This run uses the ASAP7 PDK with modified .lib files. The gates' delay, capacitance and power values were changed, so the results differ from those of the original ASAP7. The other PDK files (.lef, .gds, wire RC) are unchanged.

$ cat src/rtl/pulse_channel.sv
// Square-wave voice: prescaled down-counting step timer, STEPS-position phase
// sequencer, four duty patterns and volume gating into a registered sample.
module pulse_channel #(
  parameter int FREQ_WIDTH = 11,
  parameter int STEPS      = 8,
  parameter int PRESCALE   = 4,
  parameter int VOL_WIDTH  = 4
) (
  input  logic                  clk,
  input  logic                  rst_n,
  input  logic                  enable,
  input  logic                  trigger,
  input  logic [FREQ_WIDTH-1:0] freq,
  input  logic [1:0]            duty_cycle,
  input  logic [VOL_WIDTH-1:0]  volume,
  output logic [VOL_WIDTH-1:0]  out,
  output logic                  step_strobe
);

  localparam int PW  = $clog2(STEPS);
  localparam int PSW = (PRESCALE > 1) ? $clog2(PRESCALE) : 1;
  localparam int TW  = FREQ_WIDTH + 1;

  logic [PSW-1:0] prescaler;
  logic [TW-1:0]  timer;
  logic [TW-1:0]  reload;
  logic [PW-1:0]  phase;
  logic [PW-1:0]  high_cnt;
  logic           load_pend;
  logic           tick;
  logic           wave_high;

  // One extra timer bit so freq=0 still yields 2^FREQ_WIDTH ticks.
  assign reload    = (TW'(1) << FREQ_WIDTH) - TW'(freq);
  assign tick      = enable && (prescaler == PSW'(PRESCALE - 1));
  assign wave_high = (phase < high_cnt);

  always_comb begin
    high_cnt = PW'(STEPS / 8);
    case (duty_cycle)
      2'd0:    high_cnt = PW'(STEPS / 8);
      2'd1:    high_cnt = PW'(STEPS / 4);
      2'd2:    high_cnt = PW'(STEPS / 2);
      default: high_cnt = PW'((3 * STEPS) / 4);
    endcase
  end

  // load_pend makes the first clock after reset release sample freq into the timer.
  always_ff @(posedge clk or negedge rst_n) begin
    if (!rst_n) begin
      prescaler   <= '0;
      timer       <= '0;
      phase       <= '0;
      load_pend   <= 1'b1;
      step_strobe <= 1'b0;
      out         <= '0;
    end else begin
      out         <= (enable && wave_high) ? volume : '0;
      step_strobe <= 1'b0;
      if (load_pend || trigger) begin
        load_pend <= 1'b0;
        prescaler <= '0;
        timer     <= reload;
        phase     <= '0;
      end else if (enable) begin
        prescaler <= tick ? '0 : prescaler + 1'b1;
        if (tick) begin
          if (timer <= TW'(1)) begin
            timer       <= reload;
            phase       <= phase + 1'b1;
            step_strobe <= 1'b1;
          end else begin
            timer <= timer - 1'b1;
          end
        end
      end
    end
  end

endmodule

$ cat config.mk
export PLATFORM = asap7
export DESIGN_NAME = pulse_channel
export DESIGN_NICKNAME = d
export VERILOG_FILES = /design/src/rtl/pulse_channel.sv
export SDC_FILE = /design/constraint.sdc
export NUM_CORES = 1
export LEC_CHECK = 0
export ABC_AREA = 1
export BC_NLDM_LIB_FILES = /design/modified/asap7sc7p5t_AO_RVT_FF_nldm_211120.lib /design/modified/asap7sc7p5t_INVBUF_RVT_FF_nldm_220122.lib /design/modified/asap7sc7p5t_OA_RVT_FF_nldm_211120.lib /design/modified/asap7sc7p5t_SIMPLE_RVT_FF_nldm_211120.lib /design/modified/asap7sc7p5t_SEQ_RVT_FF_nldm_220123.lib
export BUFFER_PORTS_ARGS = -buffer_cell BUFx2_ASAP7_75t_R
export CAP_MARGIN = 25
export CORE_ASPECT_RATIO = 0.9
export CORE_MARGIN = 3
export CORE_UTILIZATION = 40
export CORNER = BC
export CTS_CLUSTER_SIZE = 24
export DETAILED_ROUTE_END_ITERATION = 8
export HOLD_SLACK_MARGIN = 2.0
export PLACE_DENSITY = 0.57
export SLEW_MARGIN = 20
export SYNTH_ARGS = -nofsm -noshare
export SYNTH_HDL_FRONTEND = slang
export SYNTH_SLANG_ARGS = --single-unit
$ cat constraint.sdc
# times in ps, capacitances in fF
create_clock -name clk -period 230 [get_ports clk]
set_clock_uncertainty 15 [all_clocks]
set_input_delay 46 -clock clk [delete_from_list [all_inputs] [get_ports clk]]
set_output_delay 46 -clock clk [all_outputs]
set_load 1 [all_outputs]
$ cat asap7_excerpts/config.mk
# Excerpt of asap7/config.mk
# A value set with ?= is a default, which the design's own settings replace.
export DONT_USE_CELLS          = *x1p*_ASAP7* *xp*_ASAP7*
export DONT_USE_CELLS          += SDF* ICG*
export IO_PLACER_H             ?= M4
export IO_PLACER_V             ?= M5
export PLACE_DENSITY ?= 0.60
export MIN_ROUTING_LAYER       ?= M2
export MIN_CLK_ROUTING_LAYER   ?= M4
export MAX_ROUTING_LAYER       ?= M7
$ cat asap7_excerpts/tech.lef
# Excerpt of asap7/lef/asap7_tech_1x_201209.lef
LAYER M2
  TYPE ROUTING ;
  DIRECTION HORIZONTAL ;
  WIDTH 0.018 ;
  PITCH 0.045 0.036 ;
END M2
LAYER M3
  TYPE ROUTING ;
  DIRECTION VERTICAL ;
  PITCH 0.036 ;
  WIDTH 0.018 ;
END M3
LAYER M4
  TYPE ROUTING ;
  DIRECTION HORIZONTAL ;
  PITCH 0.048 ;
  WIDTH 0.024 ;
END M4
LAYER M5
  TYPE ROUTING ;
  DIRECTION VERTICAL ;
  PITCH 0.048 ;
  WIDTH 0.024 ;
END M5
LAYER M6
  TYPE ROUTING ;
  DIRECTION HORIZONTAL ;
  PITCH 0.064 ;
  WIDTH 0.032 ;
END M6
LAYER M7
  TYPE ROUTING ;
  DIRECTION VERTICAL ;
  PITCH 0.064 ;
  WIDTH 0.032 ;
  TYPE ROUTING ;
  DIRECTION VERTICAL ;
END M7
# Excerpt of asap7/lef/asap7sc7p5t_28_R_1x_220121a.lef
SITE asap7sc7p5t
  CLASS CORE ;
  SIZE 0.054 BY 0.270 ;
END asap7sc7p5t
$ cat asap7_excerpts/setRC.tcl
# Excerpt of asap7/setRC.tcl
# Resistance in kohm and capacitance in fF, per um of wire. Final timing uses extracted values instead.
set_layer_rc -layer M2 -resistance 4.62311E-02 -capacitance 1.84542E-01
set_layer_rc -layer M3 -resistance 3.63251E-02 -capacitance 1.53955E-01
set_layer_rc -layer M4 -resistance 2.03083E-02 -capacitance 1.89434E-01
set_layer_rc -layer M5 -resistance 1.93005E-02 -capacitance 1.71593E-01
set_layer_rc -layer M6 -resistance 1.18619E-02 -capacitance 1.76146E-01
set_layer_rc -layer M7 -resistance 1.25311E-02 -capacitance 1.47030E-01
set_wire_rc -signal -resistance 3.23151E-02 -capacitance 1.73323E-01
set_wire_rc -clock -resistance 5.13971E-02 -capacitance 1.44549E-01
$ cat asap7_excerpts/modified/cells.lib
/* Modified .lib (not the original ASAP7 values) */
/* An excerpt, not the whole library; the values are the modified ones that the flow read. It holds,
   for a selection of cell families, the type with the most total area after synthesis (run 1). Some
   cells of the worst setup path after layout (run 1) are included. Delay tables are given for some
   arcs of that path, cut to the rows and columns near its slews and loads. The other tables are
   samples, cut to their first index points. All files have the units and conditions of the first.
   Everything else is left out. */
/* /design/modified/asap7sc7p5t_AO_RVT_FF_nldm_211120.lib (modified) */
library (asap7sc7p5t_AO_RVT_FF_nldm_211120) {
  delay_model : table_lookup;
  capacitive_load_unit (1,ff);
  leakage_power_unit : "1pW";
  time_unit : "1ps";
  voltage_unit : "1V";
  input_threshold_pct_fall : 50;
  input_threshold_pct_rise : 50;
  nom_voltage : 0.77;
  output_threshold_pct_fall : 50;
  output_threshold_pct_rise : 50;
  slew_lower_threshold_pct_fall : 10;
  slew_lower_threshold_pct_rise : 10;
  slew_upper_threshold_pct_fall : 90;
  slew_upper_threshold_pct_rise : 90;
  lu_table_template (delay_template_7x7_x1) {
    variable_1 : input_net_transition;
    variable_2 : total_output_net_capacitance;
  }
  cell (AO21x2_ASAP7_75t_R) {
    area : 0.10206;
    pin (Y) {
      direction : output;
      function : "(A1 * A2) + (B)";
      timing () {
        related_pin : "A1";
        timing_sense : positive_unate;
        timing_type : combinational;
        cell_rise (delay_template_7x7_x1) {
          index_1 ("10, 20, 40");
          index_2 ("1.44, 2.88, 5.76");
          values ( \
            "13.8394, 16.041, 19.8299", \
            "15.3568, 17.5542, 21.3444", \
            "17.5815, 19.8173, 23.6849" \
          );
        }
      }
    }
    pin (A1) {
      direction : input;
      capacitance : 0.489512;
      rise_capacitance : 0.489512;
      fall_capacitance : 0.484197;
    }
    pin (A2) {
      direction : input;
      capacitance : 0.502091;
      rise_capacitance : 0.502031;
      fall_capacitance : 0.502091;
    }
    pin (B) {
      direction : input;
      capacitance : 0.502291;
      rise_capacitance : 0.496607;
      fall_capacitance : 0.502291;
    }
  }
  cell (AOI21x1_ASAP7_75t_R) {
    area : 0.11664;
    leakage_power () {
      value : 97.759;
    }
    pin (Y) {
      direction : output;
      function : "(!A1 * !B) + (!A2 * !B)";
    }
    pin (A1) {
      direction : input;
      capacitance : 0.979434;
      rise_capacitance : 0.966391;
      fall_capacitance : 0.979434;
    }
    pin (A2) {
      direction : input;
      capacitance : 0.860918;
      rise_capacitance : 0.860184;
      fall_capacitance : 0.860918;
    }
    pin (B) {
      direction : input;
      capacitance : 0.98088;
      rise_capacitance : 0.98088;
      fall_capacitance : 0.978913;
    }
  }
}
/* /design/modified/asap7sc7p5t_INVBUF_RVT_FF_nldm_220122.lib (modified) */
library (asap7sc7p5t_INVBUF_RVT_FF_nldm_211120) {
  lu_table_template (delay_template_7x7_x1) {
    variable_1 : input_net_transition;
    variable_2 : total_output_net_capacitance;
  }
  cell (BUFx3_ASAP7_75t_R) {
    area : 0.08748;
    leakage_power () {
      value : 163.081;
    }
    pin (Y) {
      direction : output;
      function : "A";
      timing () {
        related_pin : "A";
        timing_sense : positive_unate;
        timing_type : combinational;
        cell_rise (delay_template_7x7_x1) {
          index_1 ("5, 10");
          index_2 ("1.44, 2.88, 5.76");
          values ( \
            "10.5552, 12.0763, 14.7133", \
            "11.9463, 13.4476, 16.0746" \
          );
        }
      }
    }
    pin (A) {
      direction : input;
      capacitance : 0.485459;
      rise_capacitance : 0.485356;
      fall_capacitance : 0.485459;
    }
  }
  cell (INVx1_ASAP7_75t_R) {
    area : 0.04374;
    leakage_power () {
      value : 41.4226;
    }
    pin (Y) {
      direction : output;
      function : "!A";
      timing () {
        related_pin : "A";
        timing_sense : negative_unate;
        timing_type : combinational;
        cell_rise (delay_template_7x7_x1) {
          index_1 ("5, 10");
          index_2 ("0.72, 1.44, 2.88");
          values ( \
            "4.11845, 5.68443, 8.75088", \
            "5.29046, 7.01793, 10.0706" \
          );
        }
      }
    }
    pin (A) {
      direction : input;
      capacitance : 0.724739;
      rise_capacitance : 0.724699;
      fall_capacitance : 0.724739;
    }
  }
}
/* /design/modified/asap7sc7p5t_OA_RVT_FF_nldm_211120.lib (modified) */
library (asap7sc7p5t_OA_RVT_FF_nldm_211120) {
  lu_table_template (delay_template_7x7_x1) {
    variable_1 : input_net_transition;
    variable_2 : total_output_net_capacitance;
  }
  power_lut_template (power_template_7x7_x1) {
    variable_1 : input_transition_time;
    variable_2 : total_output_net_capacitance;
  }
  cell (OAI21x1_ASAP7_75t_R) {
    area : 0.11664;
    leakage_power () {
      value : 75.0912;
    }
    pin (Y) {
      direction : output;
      function : "(!A1 * !A2) + (!B)";
      timing () {
        related_pin : "A2";
        timing_sense : negative_unate;
        timing_type : combinational;
        cell_fall (delay_template_7x7_x1) {
          index_1 ("10, 20");
          index_2 ("5.76, 11.52, 23.04");
          values ( \
            "14.9031, 24.7638, 44.5191", \
            "16.6488, 26.5156, 46.2623" \
          );
        }
      }
      internal_power () {
        related_pin : "B";
        when : "(!A1 * A2)";
        rise_power (power_template_7x7_x1) {
          index_1 ("5, 10");
          index_2 ("0.72, 1.44");
          values ( \
            "0.318315, 0.32447", \
            "0.310941, 0.314655" \
          );
        }
      }
    }
    pin (A1) {
      direction : input;
      capacitance : 0.966584;
      rise_capacitance : 0.966584;
      fall_capacitance : 0.955438;
    }
    pin (A2) {
      direction : input;
      capacitance : 0.841558;
      rise_capacitance : 0.840536;
      fall_capacitance : 0.841558;
    }
    pin (B) {
      direction : input;
      capacitance : 1.07553;
      rise_capacitance : 1.07505;
      fall_capacitance : 1.07553;
    }
  }
}
/* /design/modified/asap7sc7p5t_SIMPLE_RVT_FF_nldm_211120.lib (modified) */
library (asap7sc7p5t_SIMPLE_RVT_FF_nldm_250407) {
  lu_table_template (delay_template_7x7) {
    variable_1 : input_net_transition;
    variable_2 : total_output_net_capacitance;
  }
  power_lut_template (power_template_7x7) {
    variable_1 : input_transition_time;
    variable_2 : total_output_net_capacitance;
  }
  cell (AND3x1_ASAP7_75t_R) {
    area : 0.08748;
    cell_leakage_power : 43.848;
    leakage_power () {
      value : 43.848;
    }
    pin (Y) {
      direction : output;
      function : "(A * B * C)";
      timing () {
        related_pin : "A";
        timing_sense : positive_unate;
        timing_type : combinational;
        cell_rise (delay_template_7x7) {
          index_1 ("5, 10");
          index_2 ("0.72, 1.44");
          values ( \
            "12.6672, 14.7259", \
            "13.677, 15.7243" \
          );
        }
      }
    }
    pin (A) {
      direction : input;
      capacitance : 0.699055;
      rise_capacitance : 0.698092;
      fall_capacitance : 0.699055;
    }
    pin (B) {
      direction : input;
      capacitance : 0.655318;
      rise_capacitance : 0.655318;
      fall_capacitance : 0.643365;
    }
    pin (C) {
      direction : input;
      capacitance : 0.690596;
      rise_capacitance : 0.690596;
      fall_capacitance : 0.677821;
    }
  }
  cell (NAND2x1_ASAP7_75t_R) {
    area : 0.08748;
    pin (Y) {
      direction : output;
      function : "(!A) + (!B)";
      timing () {
        related_pin : "A";
        timing_sense : negative_unate;
        timing_type : combinational;
        cell_rise (delay_template_7x7) {
          index_1 ("20, 40, 80");
          index_2 ("0.72, 1.44, 2.88");
          values ( \
            "11.9255, 14.2502, 18.2011", \
            "15.9977, 18.9854, 24.1333", \
            "21.9483, 25.8672, 32.6474" \
          );
        }
      }
    }
    pin (A) {
      direction : input;
      capacitance : 0.981872;
      rise_capacitance : 0.981872;
      fall_capacitance : 0.951232;
    }
    pin (B) {
      direction : input;
      capacitance : 0.9833;
      rise_capacitance : 0.981835;
      fall_capacitance : 0.9833;
    }
  }
  cell (NAND2x2_ASAP7_75t_R) {
    area : 0.1458;
    cell_leakage_power : 86.1677;
    leakage_power () {
      value : 86.1677;
    }
    pin (Y) {
      direction : output;
      function : "(!A) + (!B)";
    }
    pin (A) {
      direction : input;
      capacitance : 1.91017;
      rise_capacitance : 1.91017;
      fall_capacitance : 1.85293;
    }
    pin (B) {
      direction : input;
      capacitance : 2.0218;
      rise_capacitance : 2.01833;
      fall_capacitance : 2.0218;
    }
  }
  cell (NOR2x1_ASAP7_75t_R) {
    area : 0.08748;
    cell_leakage_power : 50.4602;
    leakage_power () {
      value : 50.4602;
    }
    pin (Y) {
      direction : output;
      function : "(!A * !B)";
      internal_power () {
        related_pin : "B";
        rise_power (power_template_7x7) {
          index_1 ("5, 10");
          index_2 ("0.72, 1.44");
          values ( \
            "0.530327, 0.542583", \
            "0.516701, 0.526865" \
          );
        }
      }
    }
    pin (A) {
      direction : input;
      capacitance : 0.904235;
      rise_capacitance : 0.873783;
      fall_capacitance : 0.904235;
    }
    pin (B) {
      direction : input;
      capacitance : 0.916478;
      rise_capacitance : 0.916478;
      fall_capacitance : 0.914851;
    }
  }
  cell (NOR2x2_ASAP7_75t_R) {
    area : 0.1458;
    pin (Y) {
      direction : output;
      function : "(!A * !B)";
      timing () {
        related_pin : "B";
        timing_sense : negative_unate;
        timing_type : combinational;
        cell_fall (delay_template_7x7) {
          index_1 ("20, 40");
          index_2 ("2.88, 5.76, 11.52");
          values ( \
            "8.31816, 11.3377, 16.3289", \
            "10.5481, 14.4957, 20.681" \
          );
        }
      }
    }
    pin (A) {
      direction : input;
      capacitance : 1.7499;
      rise_capacitance : 1.69219;
      fall_capacitance : 1.7499;
    }
    pin (B) {
      direction : input;
      capacitance : 1.84806;
      rise_capacitance : 1.84806;
      fall_capacitance : 1.84456;
    }
  }
  cell (OR4x1_ASAP7_75t_R) {
    area : 0.10206;
    cell_leakage_power : 79.2165;
    leakage_power () {
      value : 79.2165;
    }
    pin (Y) {
      direction : output;
      function : "(A) + (B) + (C) + (D)";
      timing () {
        related_pin : "A";
        timing_sense : positive_unate;
        timing_type : combinational;
        cell_rise (delay_template_7x7) {
          index_1 ("5, 10, 20");
          index_2 ("0.72, 1.44");
          values ( \
            "7.35044, 8.86811", \
            "8.40069, 9.92019", \
            "9.84843, 11.3982" \
          );
        }
      }
    }
    pin (A) {
      direction : input;
      capacitance : 0.558391;
      rise_capacitance : 0.558391;
      fall_capacitance : 0.557073;
    }
    pin (B) {
      direction : input;
      capacitance : 0.521598;
      rise_capacitance : 0.511822;
      fall_capacitance : 0.521598;
    }
    pin (C) {
      direction : input;
      capacitance : 0.520484;
      rise_capacitance : 0.509716;
      fall_capacitance : 0.520484;
    }
    pin (D) {
      direction : input;
      capacitance : 0.535877;
      rise_capacitance : 0.52417;
      fall_capacitance : 0.535877;
    }
  }
  cell (TIEHIx1_ASAP7_75t_R) {
    area : 0.04374;
    cell_leakage_power : 0.570798;
    leakage_power () {
      value : 0.570798;
    }
    pin (H) {
      direction : output;
      function : "1";
    }
  }
  cell (XOR2x2_ASAP7_75t_R) {
    area : 0.16038;
    cell_leakage_power : 135.639;
    leakage_power () {
      value : 135.639;
    }
    pin (Y) {
      direction : output;
      function : "(A * !B) + (!A * B)";
      timing () {
        related_pin : "A";
        timing_sense : non_unate;
        timing_type : combinational;
        cell_rise (delay_template_7x7) {
          index_1 ("5, 10, 20");
          index_2 ("1.44, 2.88");
          values ( \
            "21.5932, 24.0099", \
            "22.9649, 25.3854", \
            "25.3503, 27.7729" \
          );
        }
      }
    }
    pin (A) {
      direction : input;
      capacitance : 0.716995;
      rise_capacitance : 0.661478;
      fall_capacitance : 0.716995;
    }
    pin (B) {
      direction : input;
      capacitance : 0.778853;
      rise_capacitance : 0.778853;
      fall_capacitance : 0.774144;
    }
  }
}
/* /design/modified/asap7sc7p5t_SEQ_RVT_FF_nldm_220123.lib (modified) */
library (asap7sc7p5t_SEQ_RVT_FF_nldm_220123) {
  lu_table_template (delay_template_7x7) {
    variable_1 : input_net_transition;
    variable_2 : total_output_net_capacitance;
  }
  power_lut_template (passive_power_template_7x1) {
    variable_1 : input_transition_time;
  }
  cell (DFFASRHQNx1_ASAP7_75t_R) {
    area : 0.37908;
    leakage_power () {
      value : 143.003;
    }
    pin (QN) {
      direction : output;
      function : "IQN";
      timing () {
        related_pin : "CLK";
        timing_sense : non_unate;
        timing_type : rising_edge;
        cell_fall (delay_template_7x7) {
          index_1 ("20, 40, 80");
          index_2 ("2.88, 5.76");
          values ( \
            "60.2969, 71.6614", \
            "65.1793, 76.553", \
            "71.6832, 83.0517" \
          );
        }
      }
    }
    pin (CLK) {
      direction : input;
      capacitance : 0.452837;
      rise_capacitance : 0.452837;
      fall_capacitance : 0.452662;
      internal_power () {
        when : "(!D * !RESETN * !SETN * !QN)";
        rise_power (passive_power_template_7x1) {
          index_1 ("5, 10, 20");
          values ( \
            "0.297705, 0.293397, 0.289225" \
          );
        }
      }
    }
    pin (D) {
      direction : input;
      capacitance : 0.561086;
      rise_capacitance : 0.561086;
      fall_capacitance : 0.55846;
    }
    pin (RESETN) {
      direction : input;
      capacitance : 0.722618;
      rise_capacitance : 0.722618;
      fall_capacitance : 0.720273;
    }
    pin (SETN) {
      direction : input;
      capacitance : 1.04801;
      rise_capacitance : 1.0459;
      fall_capacitance : 1.04801;
    }
    ff (IQN,IQNN) {
      clear : "!SETN";
      clocked_on : "CLK";
      next_state : "!D";
      preset : "!RESETN";
    }
  }
}
# results with the modified .lib
* Yosys cells after proc, flatten, opt, wreduce, memory -nomap -nowiden *
Cells that the tools add are included.

word-level totals
  input port bits = 21
  bits in writable memories = 0
  register bits after elaboration = 23
  latch bits = 0
  memory bits (read-only) = 0
  memories = 0
  output and inout bits = 5
  logic and storage cells = 41

cells by class
  shift-type cells = 0
  divide/modulo/power cells = 0
  equal/unequal tests = 3
  muxes and demuxes = 17
  $lt $le $gt $ge = 2
  multiply operators = 0
  add/subtract/negate cells = 4
  reduce and logical (&&, ||, !) cells = 9
  bitwise gates (word level) = 0

operators with widths
  cell                    number
  $mux 12                 4
  $le 12x1->1 const B     1
  $mux 3                  4
  $sub 12x1->12 const B   1
  $sub 12x11->12 const A  1
  $pmux 3 s3              1
  $mux 2                  3
  $reduce_bool 2->1       3
  $eq 2x2->1 const B      2
  $mux 1                  4
  $mux 4                  1
  $add 3x1->3 const B     1
  $lt 3x3->1              1
  $reduce_and 3->1        1
  $add 2x1->2 const B     1
  $eq 2x1->1 const B      1
  $logic_and 1x1->1       2
  $logic_not 2->1         1
  $reduce_and 2->1        1
  $logic_or 1x1->1        1

* Depth between registers and ports, before layout *
Gate-level depths: netlist (run 1).

  depth after elaboration = 5
  mapped depth = 10
  gate-level depth less buffers = 9

* Worst setup path after synthesis (run 1) *
Ideal clock, no wire load.

  kind = register to register
  start = register timer[4]
  end = register timer[5]
  cell stages (with the launch flop) = 7
  setup time = 17.2 ps
  arrival time = 148.0 ps
  buffers on the path = 0
  required time = 197.8 ps
  path slack = 49.9 ps
  cells stage by stage = DFFASRHQNx1 > NAND2x2 > NOR2x1 > INVx1 > OAI21x1 > NAND2x1 > AO21x2

between the ends
  cells in the longest elaborated chain, start to end = 5
  elaborated cells between the ends (all ways) = 6
  classes of those cells = add/sub: 1; order compare: 1; mux: 4

ends and longest elaborated chain
  item                                                 line    RTL
  from (decl)                                          25      logic [TW-1:0] timer;
  from (signal assigned)                               63      timer <= reload;
  from (signal assigned)                               69      timer <= reload;
  from (signal assigned)                               73      timer <= timer - 1'b1;
  $sub 12x1->12 / $le 12x1->1 (equally long branches)  73, 68
  $mux 12 *                                            68      if (timer <= TW'(1)) begin
  $mux 12 *                                            67      if (tick) begin
  $mux 12 *                                            65      end else if (enable) begin
  $mux 12 *                                            60      if (load_pend || trigger) begin

Every way passes the cells marked *; elsewhere a longest branch is shown, timed or not. The select of a mux whose other input is x is not followed.
A chain may end at the register's enable or synchronous reset.

* Final worst setup path (run 1) *
  start = register timer[8]
  end = register timer[5]

between the ends
  cells in the longest elaborated chain, start to end = 5

ends and longest elaborated chain
  item         line
  $le 12x1->1  68
  $mux 12      68
  $mux 12      67
  $mux 12      65
  $mux 12      60

No other way between the ends. The select of a mux whose other input is x is not followed.

* The excerpt's cells in the synthesized netlist (run 1) *
cells by type
  library cell      number  total area (um^2)
  DFFASRHQNx1       23      8.719
  NOR2x1            50      4.374
  OAI21x1           19      2.216
  INVx1             31      1.356
  AOI21x1           9       1.050
  NAND2x2           7       1.021
  XOR2x2            6       0.962
  AND3x1            9       0.787
  NAND2x1           9       0.787
  NOR2x2            3       0.437
  BUFx3             3       0.262
  AO21x2            1       0.102
  OR4x1             1       0.102
  TIEHIx1           1       0.044
  other types (12)  38      4.374
  total             210     26.594

* Slew, load and delay along the final worst setup path (run 1) *
Extracted parasitics: loads include the wires, and delays are computed at the effective capacitance, not at the whole load.

start of the path
  kind = register to register
  launch clock arrival = 31.8 ps

arcs
  library cell  pins       edges         input wire delay (ps)  slew at the input (ps)  load (fF)  arc delay (ps)  output arrival (ps)
  DFFASRHQNx1   CLK -> QN  rise -> fall  0.0                    27.1                    5.08       70.4            102.2
  NAND2x2       A -> Y     fall -> rise  0.5                    46.3                    5.27       24.4            127.1
  NOR2x2        B -> Y     rise -> fall  0.5                    28.3                    3.12       9.4             137.0
  NAND2x2       A -> Y     fall -> rise  0.3                    12.0                    1.85       10.2            147.5
  OAI21x1       A2 -> Y    rise -> fall  0.1                    11.2                    10.34      22.0            169.6
  NAND2x1       A -> Y     fall -> rise  2.7                    46.7                    0.69       16.9            189.1
  AO21x2        A1 -> Y    rise -> rise  0.1                    17.1                    0.75       13.9            203.0

at the end point
  arrival time = 203.1 ps
  required time = 235.8 ps
  path slack = 32.7 ps

# results with the modified .lib
==> reports/qor.yml, run 1 <==
cts:
  clk_latency_ps: 32
  cts-hold-fix-buffers: 5
  clkSinkCount: 23
  clk_pin_slew_ps: 27
  cts_tree: "done"
  cts.htree.levels: 1
  ctsResizeCount: 0
  cts_inserted_buffers: 3
  cts.path.max_buffers: 2
  postCtsSetupRepairBufs: 0
  cts_root_buffer: "BUFx2"
yosys:
  yosysTopAreaCellShare: 0.328
  yosysTopAreaCell: "DFFASRHQNx1"
  synth_seq_cells: 23
  synth_area_per_cell_um2: 0.127
  yosys_warnings: 1
  synth_area_leaders: "DFFASRHQNx1, NOR2x1, OAI21x1"
  synth_cell_type_count: 26
  syn-cell-area_um2: 26.6
  syn_inst: 210
  ys_seq_area_frac: 0.328
sta:
  fin_crit_ps: 197
  setup_viol: 0
  relSlewSlack: 0.798
  tns_ps: 0
  finalMaxSlewViolations: 0
  max_freq_mhz: 5070
  worst_pin_slew_ps: 64.7
  finalWorstSetupSlack_ps: 32.7
  finalHoldViolCount: 0
  holdWs_ps: 3.78
  rsz0062_at_grt: "false"
  fin_crit_sh: 0.858
run:
  drv_cap: 0
setup_path:
  crit_family: "flip-flops"
  critical_path_arrival_ps: 203
  crit_path_max_fanout: 10
  critPathBufInv: 0
  crit_chain: "NAND2x2 -> NOR2x2 -> NAND2x2 -> OAI21x1 -> NAND2x1 -> AO21x2"
  crit_slowest_cell: "DFFASRHQNx1"
  crit_path_start_kind: "flop"
  cp-end-kind: "flop"
  cp_data_required_time_ps: 236
  max_stage_delay_ps: 70
  rrSetupSlack_ps: 33
  path_common_cell: "NAND2x2"
  timing_worst_setup_path_type: "reg -> reg"
grt:
  grt_usage: 0.0306
  grt_pass1_wl_um: 810
  grt_pass1_vias: 1641
  grt_overflow: 0
  grt_max_degree: 24
cells_and_area:
  drive_gt1_frac: 0.249
  n_fill_cell: 369
  postLayoutCellArea_um2: 31.1
  utilization: 0.499
  fin_cells: 315
  diodes: 0
  syn2layout_area_growth_pct: 16.8
  nNetsFinal: 283
placement:
  post-place-ws_ps: 35.7
  place_area_um2: 30.4
  dp.cells: 306
  hpwl_um: 397
  place_congestion: 0.532
  io_buffers: 25
run_status:
  status: "completed"
floorplan:
  io_pins: 26
  row_count: 27
  initial_core_util: 0.428
  die_area_um2: 200
  die_y_um: 13.7
  die_w_um: 14.6
  coreArea_um2: 62.2
routing:
  wl_per_cell_um: 1.53
  drt-pass1-iter-count: 2
  drc: 0
  viasPerCell: 5.43
  drt-initial-drc-count: 26
  antenna_left: 0
  num_vias: 1710
  wirelength_um: 483
pwr:
  finalPower_uw: 303
  power_density_mw_per_mm2: 9760
  vdd_drop_max_mv: 2.32
  p_leak_nw: 13.4
worst_hold_path:
  hold_path_class: "in -> reg"
Yosys cell counts (all sizes together):
library cell	n
BUF	6
OA211	1
OAI21	19
OA21	3
XNOR2	2
OR2	1
TIEHI	1
NOR2	53
INV	33
NOR3	11
AND3	9
AO21	11
AND2	4
NAND2	16
XOR2	6
TIELO	1
AOI21	9
DFFASRHQN	23
OR4	1
path summary, 6_finish.rpt:
path | cells past startpoint | start | end
worst max-delay path | 6 | timer[8] | timer[5]
worst min-delay path | 3 | freq[0] | timer[0]
worst max register to register | 6 | timer[8] | timer[5]
worst min register to register | 1 | prescaler[1] | prescaler[1]
max in group asynchronous | 2 | rst_n | load_pend
min in group asynchronous | 2 | rst_n | phase[0]
tightest hold or removal path: stages:
cell and delay (ps):
BUFx2 11, NOR2x1 6, OAI21x1 5
cell families (layout without fill, tap and decap cells):
logic type / after synthesis / count (layout) / share of synthesized area
AOI/OAI and AO/OA: 43 / 43 / 0.175
and+or+nand+nor: 95 / 95 / 0.365
xor gates and xnor gates: 8 / 8 / 0.0482
other: 2 / 24 / 0.00329
buffers and inverters: 39 / 68 / 0.0800
DFF: 23 / 23 / 0.328
sequential cells by signal (all words and copies together) (netlist names):
register and flops:
timer 12, out 4, phase 3, prescaler 2, load_pend 1, step_strobe 1
per-layer routing:
| metal | wire length [um] | track usage | part of all wire | vias to the layer above |
|---|---|---|---|---|
| M2 | 207 | 0.0710 | 0.43 | 901 |
| M7 | 0 | 0 | 0 | - |
| M4 | 41 | 0.0134 | 0.085 | 21 |
| M5 | 35 | 0.0169 | 0.072 | 0 |
| M1 | - | - | - | 732 |
| M3 | 199 | 0.0496 | 0.41 | 56 |
| M6 | 0 | 0 | 0 | 0 |
area by class of cell:
type | count | area, um^2 | area share
clock inverters | 1 | 0.0729 | 0.00235
inverters | 33 | 1.49 | 0.0479
flip-flops and latches | 23 | 8.72 | 0.281
clock buffers | 3 | 0.219 | 0.00704
multi-input cells | 146 | 15.7 | 0.504
tie cells | 24 | 1.05 | 0.0338
repair buffers | 31 | 2.27 | 0.0732
well taps | 54 | 1.57 | 0.0507
report_power, final:
part	total (mW)	internal, mW	switching, mW
clock network	0.0664	0.0186	0.0478
logic	0.106	0.0434	0.0625
registers	0.131	0.111	0.0195
total	0.303	0.173	0.130
placed cells by master, fill, tap and decap left out:
master | Yosys | layout
NOR2x1 | 50 | 50
BUFx2 | 0 | 33
INVx1 | 31 | 31
DFFASRHQNx1 | 23 | 23
TIEHIx1 | 1 | 23
OAI21x1 | 19 | 19
NOR3x1 | 11 | 11
AO21x1 | 10 | 10
AND3x1 | 9 | 9
NAND2x1 | 9 | 9
AOI21x1 | 9 | 9
NAND2x2 | 7 | 7
XOR2x2 | 6 | 6
AND2x2 | 4 | 4
NOR2x2 | 3 | 3
OA21x2 | 3 | 3
INVx3 | 1 | 2
XNOR2x2 | 2 | 2
OA211x2 | 1 | 1
INVx2 | 1 | 1
OR4x1 | 1 | 1
OR2x2 | 1 | 1
AO21x2 | 1 | 1
TIELOx1 | 1 | 1
BUFx3 | 3 | 1
(Power assumes the default switching activity.)
==> run 2, diff against run 1 <==
--- a/config.mk
+++ b/config.mk
@@ -5,7 +5,7 @@
 export SDC_FILE = /design/constraint.sdc
 export NUM_CORES = 1
 export LEC_CHECK = 0
-export ABC_AREA = 1
+export ABC_AREA = 0
 export BC_NLDM_LIB_FILES = /design/modified/asap7sc7p5t_AO_RVT_FF_nldm_211120.lib /design/modified/asap7sc7p5t_INVBUF_RVT_FF_nldm_220122.lib /design/modified/asap7sc7p5t_OA_RVT_FF_nldm_211120.lib /design/modified/asap7sc7p5t_SIMPLE_RVT_FF_nldm_211120.lib /design/modified/asap7sc7p5t_SEQ_RVT_FF_nldm_220123.lib
 export BUFFER_PORTS_ARGS = -buffer_cell BUFx2_ASAP7_75t_R
 export CAP_MARGIN = 25
@@ -16,7 +16,7 @@
 export CTS_CLUSTER_SIZE = 24
 export DETAILED_ROUTE_END_ITERATION = 8
 export HOLD_SLACK_MARGIN = 2.0
-export PLACE_DENSITY = 0.57
+export PLACE_DENSITY = 0.58
 export SLEW_MARGIN = 20
 export SYNTH_ARGS = -nofsm -noshare
 export SYNTH_HDL_FRONTEND = slang
# results with the modified .lib
==> reports/qor.yml, run 2 <==
cts:
  clk_latency_ps: 32  # about the same
  cts_tree: "done"  # unchanged
  postCtsSetupRepairBufs: 0  # unchanged
  cts_inserted_buffers: 3  # unchanged
  cts_root_buffer: "BUFx2"  # unchanged
  cts.path.max_buffers: 2  # unchanged
  ctsResizeCount: 0  # unchanged
  clkSinkCount: 23  # unchanged
  cts-hold-fix-buffers: 5  # unchanged
  cts.htree.levels: 1  # unchanged
  clk_pin_slew_ps: 27  # about the same
cells_and_area:
  syn2layout_area_growth_pct: 17.2  # was 16.8%
  nNetsFinal: 227  # was 283
  reg_top3: "timer x12, out x4, phase x3"  # unchanged
  drive_gt1_frac: 0.351  # was 0.249
  final_cell_mix: "BUFx2, DFFASRHQNx1, TIEHIx1"  # was NOR2x1, BUFx2, INVx1
  final_common_cell: "BUFx2"  # was NOR2x1
  regMostFlops: "timer"  # unchanged
  diodes: 0  # unchanged
  largest_reg_flops: 12  # unchanged
  utilization: 0.496  # was 0.499
sta:
  relSlewSlack: 0.777  # was 0.798
  max_freq_mhz: 5030  # was 5070 MHz
  tns_ps: 0  # unchanged
  worst_pin_slew_ps: 71.3  # was 64.7 ps
  finalMaxSlewViolations: 0  # unchanged
  rsz0062_at_grt: "false"  # unchanged
  finalWorstSetupSlack_ps: 31.2  # was 32.7 ps
  fin_crit_sh: 0.864  # was 0.858
  holdWs_ps: 6.00  # was 3.78 ps
  finalHoldViolCount: 0  # unchanged
  fin_crit_ps: 199  # was 197 ps
  setup_viol: 0  # unchanged
routing:
  antenna_left: 0  # unchanged
  drt-pass1-iter-count: 3  # was 2
  drt-initial-drc-count: 68  # was 26
  wirelength_um: 466  # was 483 um
  wl_per_cell_um: 1.83  # was 1.53 um
  drc: 0  # unchanged
  viasPerCell: 6.13  # was 5.43
  num_vias: 1564  # was 1710
yosys:
  ys_seq_area_frac: 0.393  # was 0.328
  synth_cell_type_count: 31  # was 26
  synth.most_common_cell: "DFFASRHQNx1"  # was NOR2x1
  syn_inst: 160  # was 210
  synth_seq_cells: 23  # unchanged
  syn-cell-area_um2: 22.2  # was 26.6 um^2
  yosys_warnings: 1  # unchanged
  synth_area_leaders: "DFFASRHQNx1, AND3x1, AO21x1"  # was DFFASRHQNx1, NOR2x1, OAI21x1
  synth_common_cells: "DFFASRHQNx1, INVx1, AND3x1"  # was NOR2x1, INVx1, DFFASRHQNx1
  yosysTopAreaCellShare: 0.393  # was 0.328
  synthArstFlopShare: 1.00  # unchanged
  yosysTopAreaCell: "DFFASRHQNx1"  # unchanged
  synth_ff_type: "DFFASRHQNx1"  # unchanged
  synth_area_per_cell_um2: 0.139  # was 0.127 um^2
floorplan:
  die_area_um2: 181  # was 200 um^2
  die_w_um: 13.9  # was 14.6 um
  row_count: 25  # was 27
  initial_core_util: 0.423  # was 0.428
  coreArea_um2: 52.5  # was 62.2 um^2
  die_y_um: 13.1  # was 13.7 um
  io_pins: 26  # unchanged
setup_path:
  crit_family: "flip-flops"  # unchanged
  crit_path_max_fanout: 11  # was 10
  critPathLaunch: "timer[5]"  # was timer[8]
  critPathBufInv: 0  # unchanged
  critical_path_arrival_ps: 201  # was 203 ps
  max_stage_delay_ps: 66  # was 70 ps
  cp-end-kind: "flop"  # unchanged
  r2r_start: "timer[5]"  # was timer[8]
  cp_data_required_time_ps: 233  # was 236 ps
  crit_slowest_cell: "DFFASRHQNx1"  # unchanged
  crit_path_start_kind: "flop"  # unchanged
  timing_worst_setup_path_type: "reg -> reg"  # unchanged
  crit_chain: "AND4x2 -> AND3x4 -> AO21x2 -> AND2x2 -> AO31x2"  # was NAND2x2 -> NOR2x2 -> NAND2x2 -> OAI21x1 -> NAND2x1 -> AO21x2
placement:
  place_congestion: 0.547  # was 0.532
  post-place-ws_ps: 35.0  # was 35.7 ps
  hpwl_um: 374  # was 397 um
  io_buffers: 25  # unchanged
grt:
  grt_max_degree: 24  # unchanged
  grt_overflow: 0  # unchanged
  grt_busiest_layer: "M2"  # unchanged
  use_m2: 0.0678  # was 0.0710
  grtUsagem3: 0.0512  # was 0.0496
  use_m4: 0.0177  # was 0.0134
  grt_pass1_wl_um: 730  # was 810 um
  grt_pass1_vias: 1481  # was 1641
  grt_usage: 0.0314  # was 0.0306
pwr:
  vdd_drop_max_mv: 2.11  # was 2.32 mV
  finalPower_uw: 260  # was 303 uW
  p_leak_nw: 11.4  # was 13.4 nW
  power_density_mw_per_mm2: 10000  # was 9760 mW/mm^2
run:
  drv_cap: 0  # unchanged
worst_hold_path:
  hold_path_class: "in -> async"  # was in -> reg
run_status:
  status: "completed"  # unchanged
## run 2: changes by cell type in the layout (fill, tap and decap cells not counted), sizes merged, moves of 6 or more
cell,delta
OR3,+8
NAND2,-11
OAI21,-15
AND4,+6
AOI21,-7
AND3,+9
NOR3,-11
INV,-15
NOR2,-49
## run 2: final cells by class
class	instances	area, um^2
Inverter	18	0.787
Multi-Input combinational cell	105	11.4
Fill cell	272	26.5
Clock inverter	1	0.0583
Timing Repair Buffer	31	2.27
Tie cell	24	1.05
Sequential cell	23	8.72
Tap cell	50	1.46
Clock buffer	3	0.219
## run 2: layer usage
metal | wire length (um) | up-vias
M3 | 187 | 77
M6 | 0 | 0
M7 | 0 | -
M5 | 37 | 0
M1 | - | 620
M4 | 59 | 20
M2 | 181 | 847
## run 2: logic make-up after synthesis
kind of cell / share of synthesized area
AOI/OAI and AO/OA: 0.206
and+or+nand+nor: 0.237
buffers and inverters: 0.0874
DFF: 0.393
xor gates and xnor gates: 0.0723
other: 0.00394
## run 2: final timing paths
path / to / slack (ps) / cells past startpoint
worst max-delay path: timer[10] / 31 / 5
worst min-delay path: out[0] / 6 / 2
worst max register to register: timer[10] / 31 / 5
worst min register to register: timer[11] / 37 / 2
max in group asynchronous: load_pend / 148 / 2
min in group clk: out[0] / 7 / 2
## run 2: power breakdown
group	internal (mW)	switching (mW)
Sequential	0.111	0.0140
Clock	0.0177	0.0448
Combinational	0.0361	0.0371
## run 2: stage by stage
step / instances / instance area, um^2
finish: 255 / 26.0
global route: 255 / 26.0
CTS: 255 / 26.0
detailed placement: 246 / 25.4
global placement: 246 / 25.4
floorplan: 182 / 23.2
